File: src/rtl/sgdmac_pkg.sv
// ============================================================================
// sgdmac_pkg
//   Shared types and constants for the scatter-gather DMA descriptor scheduler.
//   Revision: 1.0
// ============================================================================
`default_nettype none

package sgdmac_pkg;

    localparam int SG_ADDR_W  = 32;
    localparam int SG_LEN_W   = 16;

    localparam int DESC_SRC   = 0;
    localparam int DESC_DST   = 1;
    localparam int DESC_LEN   = 2;
    localparam int DESC_NXT   = 3;
    localparam int DESC_WORDS = 4;
    localparam int LAST_BIT   = 0;

    typedef enum logic [2:0] {
        ST_IDLE       = 3'd0,
        ST_FETCH_REQ  = 3'd1,
        ST_FETCH_WAIT = 3'd2,
        ST_ISSUE      = 3'd3,
        ST_WAIT_XFER  = 3'd4
    } sched_state_t;

    typedef struct packed {
        logic [SG_ADDR_W-1:0] src;
        logic [SG_ADDR_W-1:0] dst;
        logic [SG_LEN_W-1:0]  len;
        logic [SG_ADDR_W-1:0] next;
        logic                 last;
    } sg_desc_t;

endpackage

`default_nettype wire

File: src/rtl/sgdmac_desc_fetch.sv
// ============================================================================
// sgdmac_desc_fetch
//   Reads the four words of one descriptor, one outstanding read at a time.
//   Revision: 1.0
// ============================================================================
`default_nettype none

module sgdmac_desc_fetch
    import sgdmac_pkg::*;
#(
    parameter int ADDR_W = SG_ADDR_W
) (
    input  logic              clk,
    input  logic              rst_n,
    input  logic              i_fetch_go,
    input  logic [ADDR_W-1:0] i_fetch_ptr,
    output logic              o_rd_req,
    output logic [ADDR_W-1:0] o_rd_addr,
    input  logic              i_rd_gnt,
    input  logic              i_rd_rvalid,
    input  logic [ADDR_W-1:0] i_rd_rdata,
    output logic              o_desc_valid,
    output sg_desc_t          o_desc
);

    sched_state_t      r_state;
    sched_state_t      w_state_nxt;
    logic [ADDR_W-1:0] r_ptr;
    logic [1:0]        r_idx;
    logic              r_rd_req;
    logic              r_desc_valid;
    sg_desc_t          r_desc;
    logic              w_rd_done;
    logic              w_last_word;

    assign w_rd_done   = (r_state == ST_FETCH_WAIT) && i_rd_rvalid;
    assign w_last_word = (r_idx == 2'(DESC_WORDS - 1));

    always_ff @(posedge clk or negedge rst_n) begin
        if (!rst_n) begin
            r_state <= ST_IDLE;
        end else begin
            r_state <= w_state_nxt;
        end
    end

    always_comb begin
        w_state_nxt = r_state;
        case (r_state)
            ST_FETCH_REQ:  if (i_rd_gnt)    w_state_nxt = ST_FETCH_WAIT;
            ST_FETCH_WAIT: if (i_rd_rvalid) w_state_nxt = w_last_word ? ST_IDLE : ST_FETCH_REQ;
            default:       w_state_nxt = r_state;
        endcase
        if (i_fetch_go) begin
            w_state_nxt = ST_FETCH_REQ;
        end
    end

    // Request is registered from the next state so it appears one cycle after go.
    always_ff @(posedge clk or negedge rst_n) begin
        if (!rst_n) begin
            r_ptr        <= '0;
            r_idx        <= '0;
            r_rd_req     <= 1'b0;
            r_desc_valid <= 1'b0;
            r_desc       <= '0;
        end else begin
            r_rd_req     <= (w_state_nxt == ST_FETCH_REQ);
            r_desc_valid <= w_rd_done && w_last_word;
            if (i_fetch_go) begin
                r_ptr <= i_fetch_ptr;
                r_idx <= '0;
            end else if (w_rd_done && !w_last_word) begin
                r_idx <= r_idx + 2'd1;
            end
            if (w_rd_done) begin
                case (r_idx)
                    2'(DESC_SRC): r_desc.src <= i_rd_rdata;
                    2'(DESC_DST): r_desc.dst <= i_rd_rdata;
                    2'(DESC_LEN): r_desc.len <= i_rd_rdata[SG_LEN_W-1:0];
                    default: begin
                        r_desc.next <= {i_rd_rdata[ADDR_W-1:2], 2'b00};
                        r_desc.last <= i_rd_rdata[LAST_BIT];
                    end
                endcase
            end
        end
    end

    assign o_rd_req     = r_rd_req;
    assign o_rd_addr    = r_ptr + ADDR_W'({r_idx, 2'b00});
    assign o_desc_valid = r_desc_valid;
    assign o_desc       = r_desc;

endmodule

`default_nettype wire

File: src/rtl/sgdmac_desc_sched.sv
// ============================================================================
// sgdmac_desc_sched
//   Walks a linked descriptor chain and issues one copy command per descriptor.
//   Revision: 1.0
// ============================================================================
`default_nettype none

module sgdmac_desc_sched
    import sgdmac_pkg::*;
#(
    parameter  int ADDR_W   = SG_ADDR_W,
    parameter  int LEN_W    = SG_LEN_W,
    parameter  int MAX_DESC = 1024,
    localparam int CNTW     = $clog2(MAX_DESC + 1)
) (
    input  logic              clk,
    input  logic              rst_n,
    input  logic              start_i,
    input  logic [ADDR_W-1:0] start_pointer_i,
    output logic              done_o,
    output logic              err_o,
    output logic [CNTW-1:0]   desc_cnt_o,
    output logic              rd_req_o,
    output logic [ADDR_W-1:0] rd_addr_o,
    input  logic              rd_gnt_i,
    input  logic              rd_rvalid_i,
    input  logic [ADDR_W-1:0] rd_rdata_i,
    output logic              xfer_req_o,
    output logic [ADDR_W-1:0] xfer_src_o,
    output logic [ADDR_W-1:0] xfer_dst_o,
    output logic [LEN_W-1:0]  xfer_len_o,
    input  logic              xfer_ack_i,
    input  logic              xfer_done_i
);

    sched_state_t      r_state;
    sched_state_t      w_state_nxt;
    logic              w_fetch_go;
    logic [ADDR_W-1:0] w_fetch_ptr;
    logic              w_desc_valid;
    sg_desc_t          w_desc;
    logic              w_step;
    logic              w_err_set;
    logic              w_start_ok;
    logic [CNTW-1:0]   r_cnt;
    logic [CNTW-1:0]   w_cnt_inc;
    logic              r_done;
    logic              r_err;
    logic              r_xfer_req;
    logic [ADDR_W-1:0] r_xfer_src;
    logic [ADDR_W-1:0] r_xfer_dst;
    logic [LEN_W-1:0]  r_xfer_len;

    sgdmac_desc_fetch #(
        .ADDR_W (ADDR_W)
    ) u_fetch (
        .clk          (clk),
        .rst_n        (rst_n),
        .i_fetch_go   (w_fetch_go),
        .i_fetch_ptr  (w_fetch_ptr),
        .o_rd_req     (rd_req_o),
        .o_rd_addr    (rd_addr_o),
        .i_rd_gnt     (rd_gnt_i),
        .i_rd_rvalid  (rd_rvalid_i),
        .i_rd_rdata   (rd_rdata_i),
        .o_desc_valid (w_desc_valid),
        .o_desc       (w_desc)
    );

    assign w_cnt_inc = (r_cnt == CNTW'(MAX_DESC)) ? r_cnt : r_cnt + CNTW'(1);

    always_ff @(posedge clk or negedge rst_n) begin
        if (!rst_n) begin
            r_state <= ST_IDLE;
        end else begin
            r_state <= w_state_nxt;
        end
    end

    // FETCH_REQ here stands for "fetch sub-module busy" until the descriptor lands.
    always_comb begin
        w_state_nxt = r_state;
        w_fetch_go  = 1'b0;
        w_fetch_ptr = start_pointer_i;
        w_step      = 1'b0;
        w_err_set   = 1'b0;
        w_start_ok  = 1'b0;
        case (r_state)
            ST_IDLE: begin
                if (start_i) begin
                    if (start_pointer_i[1:0] == 2'b00) begin
                        w_start_ok  = 1'b1;
                        w_fetch_go  = 1'b1;
                        w_state_nxt = ST_FETCH_REQ;
                    end else begin
                        w_err_set = 1'b1;
                    end
                end
            end
            ST_FETCH_REQ: if (w_desc_valid) w_state_nxt = ST_ISSUE;
            ST_ISSUE: begin
                if (w_desc.len == '0) begin
                    w_step = 1'b1;
                end else if (xfer_ack_i) begin
                    w_state_nxt = ST_WAIT_XFER;
                end
            end
            ST_WAIT_XFER: if (xfer_done_i) w_step = 1'b1;
            default: w_state_nxt = ST_IDLE;
        endcase
        if (w_step) begin
            if (w_desc.last) begin
                w_state_nxt = ST_IDLE;
            end else if (w_cnt_inc == CNTW'(MAX_DESC)) begin
                w_err_set   = 1'b1;
                w_state_nxt = ST_IDLE;
            end else begin
                w_fetch_go  = 1'b1;
                w_fetch_ptr = w_desc.next;
                w_state_nxt = ST_FETCH_REQ;
            end
        end
    end

    always_ff @(posedge clk or negedge rst_n) begin
        if (!rst_n) begin
            r_done     <= 1'b1;
            r_err      <= 1'b0;
            r_cnt      <= '0;
            r_xfer_req <= 1'b0;
            r_xfer_src <= '0;
            r_xfer_dst <= '0;
            r_xfer_len <= '0;
        end else begin
            r_done <= (w_state_nxt == ST_IDLE);
            if (w_start_ok) begin
                r_err <= 1'b0;
            end else if (w_err_set) begin
                r_err <= 1'b1;
            end
            if (w_start_ok) begin
                r_cnt <= '0;
            end else if (w_step) begin
                r_cnt <= w_cnt_inc;
            end
            if ((r_state == ST_FETCH_REQ) && w_desc_valid) begin
                r_xfer_req <= (w_desc.len != '0);
                r_xfer_src <= w_desc.src;
                r_xfer_dst <= w_desc.dst;
                r_xfer_len <= w_desc.len;
            end else if ((r_state == ST_ISSUE) && xfer_ack_i) begin
                r_xfer_req <= 1'b0;
            end
        end
    end

    assign done_o     = r_done;
    assign err_o      = r_err;
    assign desc_cnt_o = r_cnt;
    assign xfer_req_o = r_xfer_req;
    assign xfer_src_o = r_xfer_src;
    assign xfer_dst_o = r_xfer_dst;
    assign xfer_len_o = r_xfer_len;

endmodule

`default_nettype wire

File: config.mk
export PLATFORM = asap7
export DESIGN_NAME = sgdmac_desc_sched
export DESIGN_NICKNAME = d
export VERILOG_FILES = /design/src/rtl/sgdmac_pkg.sv /design/src/rtl/sgdmac_desc_fetch.sv /design/src/rtl/sgdmac_desc_sched.sv
export SDC_FILE = /design/constraint.sdc
export NUM_CORES = 1
export LEC_CHECK = 0
export BUFFER_PORTS_ARGS = -buffer_cell BUFx4_ASAP7_75t_R
export CORE_MARGIN = 1.5
export CORE_UTILIZATION = 55
export CORNER = BC
export DETAILED_ROUTE_END_ITERATION = 12
export PLACE_DENSITY_LB_ADDON = 0.3
export SLEW_MARGIN = 10
export SYNTH_ARGS = -nofsm -noshare
export SYNTH_HDL_FRONTEND = slang
export SYNTH_SLANG_ARGS = --single-unit
File: constraint.sdc
# times in ps, capacitances in fF
create_clock -name clk -period 340 [get_ports clk]
set_input_delay 17 -clock clk [delete_from_list [all_inputs] [get_ports clk]]
set_output_delay 17 -clock clk [all_outputs]
set_load 10 [all_outputs]
### After elaboration in Yosys (flattened, before gate mapping)

Index checks and enable logic that the tools add are counted.
Widths: inputs -> output; s select.

* add/sub/neg operators: 3
* $lt $le $gt $ge: 0
* multiplexer cells: 41
* reduce and logical (&&, ||, !) cells: 21
* multipliers: 0
* equal/unequal tests: 11
* shifts and indexed selects: 0
* div/mod/pow operators: 0
* bitwise gates (word level): 1

Operator list (number)
* $mux 32: 3
* $mux 11: 3
* $add 32x4->32: 1
* $mux 3: 9
* $eq 11x11->1 const B: 2
* $mux 1: 21
* $logic_not 16->1: 1
* $reduce_bool 16->1: 1
* $pmux 3 s4: 1
* $add 11x1->11 const B: 1
* $eq 3x1->1 const B: 3
* $reduce_and 2->1: 4
* $reduce_bool 2->1: 4
* $eq 3x2->1 const B: 2
* $logic_not 3->1: 2
* $pmux 3 s2: 1
* $logic_and 1x1->1: 5
* $eq 2x2->1 const B: 2
* $logic_not 2->1: 2
* $mux 2: 2
* $eq 3x3->1 const B: 1
* $reduce_or 3->1: 1
* $add 2x1->2 const B: 1
* $eq 2x1->1 const B: 1
* other kinds (3): 3

* logic and storage cells: 95
* latch bits: 0
* bits in registers: 247
* bits of input ports: 71
* memory bits (read-only): 0
* memories kept: 0
* bits in writable memories: 0
* output and inout port bits: 127

### Depth between registers and ports, before layout

Gate-level depths: netlist of the first run.

* word-level depth: 9
* gate-level depth with buffers: 9
* depth with buffers taken out: 8

### Cells and area by module

A second synthesis of the first run with hierarchy kept.

* cells, all modules: 1317
* area total of the unflattened synthesis: 184.291 um2

By module, submodules not included
* sgdmac_desc_fetch: seq. area each 56.862 um2, instances 1, cells each 691, area an instance 101.885 um2
* sgdmac_desc_sched: seq. area each 36.771 um2, instances 1, cells each 626, area an instance 82.406 um2

### Worst setup path after synthesis of the first run

Ideal clock, no wire load.

* kind: reg-to-output
* from: register u_fetch.r_idx[1]
* to: output port rd_addr_o[31]
* data required time: 323.0 ps
* arrival time: 322.9 ps
* path slack: 0.1 ps
* cell stages (with the launch flop): 9
* buffers on the path: 0
* cell sequence: DFFASRHQNx1 -> INVx1 -> FAx1 -> OR5x1 -> OR4x2 -> OR4x2 -> OR4x1 -> OR3x1 -> XNOR2x1

* word-level cells in the longest chain between the ends: 1

Ends and longest elaborated chain
* start, declared: line sgdmac_desc_fetch.sv:29 `logic [1:0] r_idx;`
* start signal, assigned: line sgdmac_desc_fetch.sv:74 `r_idx <= r_idx + 2'd1;`
* $add 32x4->32: line sgdmac_desc_fetch.sv:91 `assign o_rd_addr = r_ptr + ADDR_W'({r_idx, 2'b00});`
* end, declared: line sgdmac_desc_sched.sv:24 `output logic [ADDR_W-1:0] rd_addr_o,`

Every way passes these cells.

### Final worst setup path of the first run

Same ends and word-level chain as after synthesis.

==> run metrics, run 1 <==
GP Congestion a little under 0.6; Setup TNS Final -306.4 ps; Clock power frac 0.138; DR vias/cell between 6 and 7; grt total ovfl 0; worst-path maximum fanout 3; Gate power share 0.511; Fmax achieved 2650 MHz; FP Rows 64; number of port buffers about 200; CP required roughly 320 ps; # diodes 0; Buf+Inv Stages, Crit Path 2; vias in the first global route around 12000; clock buffer depth 3; layout cell share with drive strength beyond 1 0.4186; Net Sw Frac 0.4088; ys async rst share 1.000; Mapped Cells approximately 1100; # clock sinks between 200 and 250; final worst path period share 1.110; LEAKAGE between 100 and 150 nW; Final WS setup -37.39 ps; worst vdd ir a little under 0.007 V; post-synthesis xor/xnor area fraction 0.02127; slew margin rel. 0.3946; CTS tree done; Final Max Slew Viols 0; clock transition at the registers of the reported paths approximately 12 ps; synthesized-area fraction occupied by and/or/nand/nor cells 0.1714; Synth Register Bits roughly 250; Worst path most repeated cell OR4x2; Die Wd approximately 20 um; Startpoint Class flip-flop; outcome finished, violations left; Largest stage delay, worst path around 46 ps; GRT Total Usage 0.1169; post-synthesis compound-gate area fraction 0.1729; fin nets 1868; adder-cell area share of the yosys netlist 0.001226; register area share after synthesis 0.5622; Hold Crit Class input pin to flip-flop; Tmin final ~380 ps; total CTS buffers 28; Die Footprint about 420 um2; Initial Util 0.5543; Ys Warns 1; root buffer cell BUFx4; nature of the critical path endpoint output port; drt first-iter violations ~450; Area contributors post-synth DFFASRHQNx1 (56%), OA21x2 (6.9%), AO21x1 (5.6%), NAND2x1 (5.6%), INVx1 (4.4%); Setup-failing EPs final 16; violated checks negative setup slack; Top FF cell, synth DFFASRHQNx1; most area-hungry cell type in the Yosys netlist DFFASRHQNx1; dpl ws 15.96 ps; NetSw between 2 and 3 mW; pin count of the biggest net entering global routing between 90 and 100; internal power around 3.7 mW; Setup CP Type flip-flop to output port; CP top delay family simple AND/OR/NAND/NOR gates; Slowest cell on crit path DFFASRHQNx1; Syn Area/Cell about 0.15 um2; first-pass GRT wire length around 6300 um; Final Util 0.7543; DP HPWL between 2000 and 3000 um; Hold Fails Final Rpt 0; count leader, synth DFFASRHQNx1; drt pass-1 iters 6; H-tree Lvls 1; area share of the largest cell type after synthesis 0.5622; DR DRC count 0; mapped cell area around 170 um2; FF+latch area roughly 94 um2; RSZ-0062 raised after global routing yes; Post-DRT Antenna Nets 0; Routed Wire Length roughly 4000 um; Synth top cells by count DFFASRHQNx1 (247), INVx1 (169), OA21x2 (113); crit path DAT 360 ps; die height about 20 um; Layout Skew between 5 and 6 ps; max-cap violation count 0; I/O pin count around 200; post-DR wirelength/cell 2.099 um; Sequential Power Share 0.351; Pwr Density 27900 nW/um2; Fin Hold WS between 3 and 4 ps; core area 300.5 um2; main combinational cell family by area after synthesis compound AO/OA/AOI/OAI gates; fillers ~1400; Worst Tran Pin Value a little under 200 ps; Clock Latency Late Sink roughly 73 ps; crit path cell chain INVx2 > FAx1 > OR5x1 > OR4x2 > OR4x2 > OR4x1 > OR3x1 > XNOR2x1 > BUFx6f; DR vias about 13000; Cell variety after synth 31; P&R area growth vs syn 36.09%; Multi-input gate area just over 60 um2
[registers in the layout, indices dropped and copies added (netlist names), 2 cells and up]
| name | flops |
|---|---|
| r_state | 3 |
| desc_cnt_o | 11 |
| u_fetch.r_idx | 2 |
| u_fetch.o_desc | 111 |
| u_fetch.r_ptr | 32 |
| xfer_dst_o | 32 |
| u_fetch.r_state | 3 |
| xfer_src_o | 32 |
| xfer_len_o | 16 |
[cell families (layout without fill, tap and decap cells)]
logic type,Yosys count,count (layout)
other,1,247
buffers and inverters,228,698
flip-flops,247,247
AO/OA/AOI/OAI,279,279
XOR/XNOR,22,22
adder cells (fa/ha/maj),1,1
AND/OR/NAND/NOR,319,319
[worst reg2reg max path, stage by stage (launching register included)]
cell,delay [ps]
DFFASRHQNx1,57
OR4x1,43
OR3x1,43
AO22x1,31
NOR3x1,14
AO31x2,53
AO221x1,42
[power by group through the flow]
stage | sequential [mW] | clock [mW] | combinational (mW)
6_report | 2.22 | 0.871 | 3.23
2_1_floorplan | 2.18 | 0 | 2.33
5_1_grt | 2.25 | 0.910 | 3.33
3_5_place_dp | 2.23 | 0 | 3.03
4_1_cts | 2.21 | 0.873 | 3.21
3_3_place_gp | 2.23 | 0 | 3.00
[final timing paths]
check                      depth (start not counted)  slack, ps                from                  to
setup / recovery                                   9        -37    u_fetch.r_idx[1]       rd_addr_o[31]
hold / removal                                     5          3      rd_rdata_i[22]  u_fetch.o_desc[71]
setup reg to reg                                   6         40       desc_cnt_o[0]   u_fetch.r_ptr[24]
hold reg to reg                                    2         46  u_fetch.o_desc[61]      xfer_dst_o[12]
max in group asynchronous                          6        260               rst_n       desc_cnt_o[1]
min in group asynchronous                          6         10               rst_n      desc_cnt_o[10]
[cells in the final DEF (no fill, tap or decap), drive strengths merged]
cell type / n
BUF: 528
AO32: 1
AND3: 11
NAND2: 106
NOR3: 3
XNOR2: 19
AO21: 106
OR3: 23
FA: 1
OR4: 11
AO22: 2
TIEHI: 247
OAI21: 18
XOR2: 3
AND4: 8
AND2: 74
AO31: 1
OAI22: 1
NOR2: 69
AOI21: 5
INV: 170
DFFASRHQN: 247
OR5: 4
OA211: 4
AO221: 28
OR2: 10
OA21: 113
[final cells by class]
| class | instances | area share |
|---|---|---|
| Multi-Input combinational cell | 621 | 0.2698 |
| Sequential cell | 247 | 0.4131 |
| Tap cell | 128 | 0.01647 |
| Clock inverter | 1 | 0.0003216 |
| Tie cell | 247 | 0.04767 |
| Clock buffer | 46 | 0.02985 |
| Timing Repair Buffer | 482 | 0.1901 |
| Inverter | 169 | 0.03268 |
[per-layer routing]
metal | global-route usage | vias up | routed length, um
M1 | - | 4657 | -
M7 | 0 | - | 0
M3 | 0.2521 | 994 | 2089
M4 | 0.02437 | 158 | 517
M6 | 0 | 0 | 0
M5 | 0.02624 | 0 | 158
M2 | 0.2677 | 7126 | 1308
[repair_timing]
item	CTS	global route
pin swaps	12	12
setup buffers	5	10
setup endpoints to repair	15	17
hold buffers	241	3
endpoints found under the hold margin	240	3
[metrics by stage]
stage	area (um2)	total power [mW]	cells
after floorplan	177.3	4.508	1343
after detailed placement	199.7	5.261	1636
after CTS	225.4	6.300	1929
after global routing	226.6	6.489	1941
after global placement	199.7	5.228	1636
final	226.6	6.324	1941
Note: power is estimated with default switching activity, not from simulation.
==> run 2: changes to the inputs <==
- TNS_END_PERCENT: default -> 1
==> run metrics, run 2 (synthesis results as in run 1) <==
outcome finished, violations left; violated checks negative setup slack; I/O pin count 198 (unchanged); # clock sinks 247 (unchanged); DP HPWL 2654 um (unchanged); Setup-failing EPs final 12 (-4); post-DR wirelength/cell 2.097 um (about the same); CTS tree done; FP Rows 64 (unchanged); core area 300.5 um2 (unchanged); clock buffer depth 3 (unchanged); nature of the critical path endpoint output port; clock transition at the registers of the reported paths 12 ps (about the same); H-tree Lvls 1 (unchanged); Layout Skew 4.927 ps (-0.1737 ps); Initial Util 0.5543 (unchanged); worst vdd ir 0.006751 V (-0.27%); Hold Crit Class input pin to flip-flop; Routed Wire Length 4050 um (-0.59%); grt total ovfl 0 (unchanged); root buffer cell BUFx4; DR DRC count 0 (unchanged); Hold Fails Final Rpt 0 (unchanged); crit path DAT 360 ps (about the same); RSZ-0062 raised after global routing yes; Pwr Density 28000 nW/um2 (+0.35%); final worst path period share 1.110 (about the same); Final Max Slew Viols 0 (unchanged); Multi-input gate area 61.15 um2 (unchanged); Final WS setup -37.30 ps (+0.08840 ps); pin count of the biggest net entering global routing 91 (unchanged); drt first-iter violations 438 (-3.5%); max reg flops 111 (unchanged); FF+latch area 93.63 um2 (unchanged); vias in the first global route 12099 (+0.23%); worst-path maximum fanout 3 (unchanged); first-pass GRT wire length 6260 um (about the same); layout cell share with drive strength beyond 1 0.4154 (-0.003224); total CTS buffers 28 (unchanged); Startpoint Class flip-flop; Tmin final 377.3 ps (-0.08840 ps); Die Wd 20.40 um (unchanged); drt pass-1 iters 6 (unchanged); die height 20.40 um (unchanged); P&R area growth vs syn 35.43%; GP Congestion 0.5889 (unchanged); DR vias/cell 6.613 (-0.76%); # diodes 0 (unchanged); Setup CP Type flip-flop to output port; GRT Total Usage 0.1169 (unchanged); Clock Latency Late Sink 73 ps (about the same); max-cap violation count 0 (unchanged); Post-DP Area 199.7 um2 (unchanged); number of port buffers 197 (unchanged); LEAKAGE 112.1 nW (-1.8%); Fmax achieved 2650 MHz (about the same); Worst Tran Pin Value 232.6 ps (+38.89 ps); most frequent cells in the layout BUFx2 (254), DFFASRHQNx1 (247), TIEHIx1 (247), BUFx4 (182), INVx1 (168); CP required 323 ps (about the same); Final Util 0.7507 (-0.003640); DR vias 12770 (-1.3%); fin nets 1858 (-0.54%); Die Footprint 416.2 um2 (unchanged); finished layout cell area 225.6 um2 (-0.48%); fillers 1402 (+1.0%); Post-DRT Antenna Nets 0 (unchanged); slew margin rel. 0.2731 (-0.1215); most common cell after layout, fill and taps aside BUFx2
run 2: cell count changes in the layout (fill, tap and decap cells not counted):
cell | previous run | this run
BUFx4f | 0 | 2
BUFx3 | 29 | 21
BUFx6f | 30 | 25
BUFx4 | 181 | 182
run 2: repair_timing:
item | 4_1_cts | 5_1_grt
setup buffers | 4 | 0
hold endpoints to repair | 240 | 3
hold buffers | 241 | 3
setup endpoints to repair | 15 | 18
pin swaps | 12 | 5
run 2: metal layers:
layer / up-vias / wire length (um) / GRT usage
M5: 2 / 167 / 0.02732
M1: 4637 / - / -
M6: 0 / 3 / 0
M2: 7020 / 1307 / 0.2678
M4: 172 / 501 / 0.02466
M7: - / 0 / 0
M3: 939 / 2071 / 0.2510
run 2: worst paths after layout:
check,slack (ps),from,depth (start not counted),end
setup / recovery,-37,u_fetch.r_idx[1],9,rd_addr_o[31]
hold / removal,3,rd_rdata_i[22],5,u_fetch.o_desc[71]
setup reg to reg,39,desc_cnt_o[0],6,u_fetch.r_ptr[24]
hold reg to reg,46,xfer_req_o,2,xfer_req_o
max in group asynchronous,249,rst_n,6,desc_cnt_o[1]
min in group asynchronous,11,rst_n,6,xfer_dst_o[15]
run 2: area by class of cell:
type / count / area share
clock buffer: 46 / 0.02999
clock inverter: 1 / 0.0003232
inverter: 169 / 0.03284
multi-input combinational: 621 / 0.2711
sequential: 247 / 0.4151
tap: 128 / 0.01655
tie: 247 / 0.04790
timing repair buffer: 472 / 0.1862
run 2: per-stage QoR:
stage / setup TNS [ps] / power, mW / setup WS (ps) / cells / hold slack [ps]
after floorplan: 0 / 4.508 / 0.1090 / 1343 / -8.792
after global placement: 0 / 5.228 / 20.14 / 1636 / 35.64
after detailed placement: 0 / 5.261 / 15.96 / 1636 / 35.84
after CTS: -267.7 / 6.300 / -39.23 / 1928 / 0.1503
after global routing: -390.0 / 6.482 / -49.06 / 1931 / 0.3687
final: -246.7 / 6.315 / -37.30 / 1931 / 2.702
run 2: critical path, stage by stage (launching register included):
cell and delay [ps]:
DFFASRHQNx1 46, INVx2 14, FAx1 19, OR5x1 37, OR4x2 35, OR4x2 35
OR4x1 32, OR3x1 29, XNOR2x1 19, BUFx6f 17
run 2: report_power, final:
group          total [mW]  internal (mW)  switching [mW]
combinational        3.22           1.39            1.83
clock               0.871          0.494           0.376
sequential           2.22           1.85           0.372
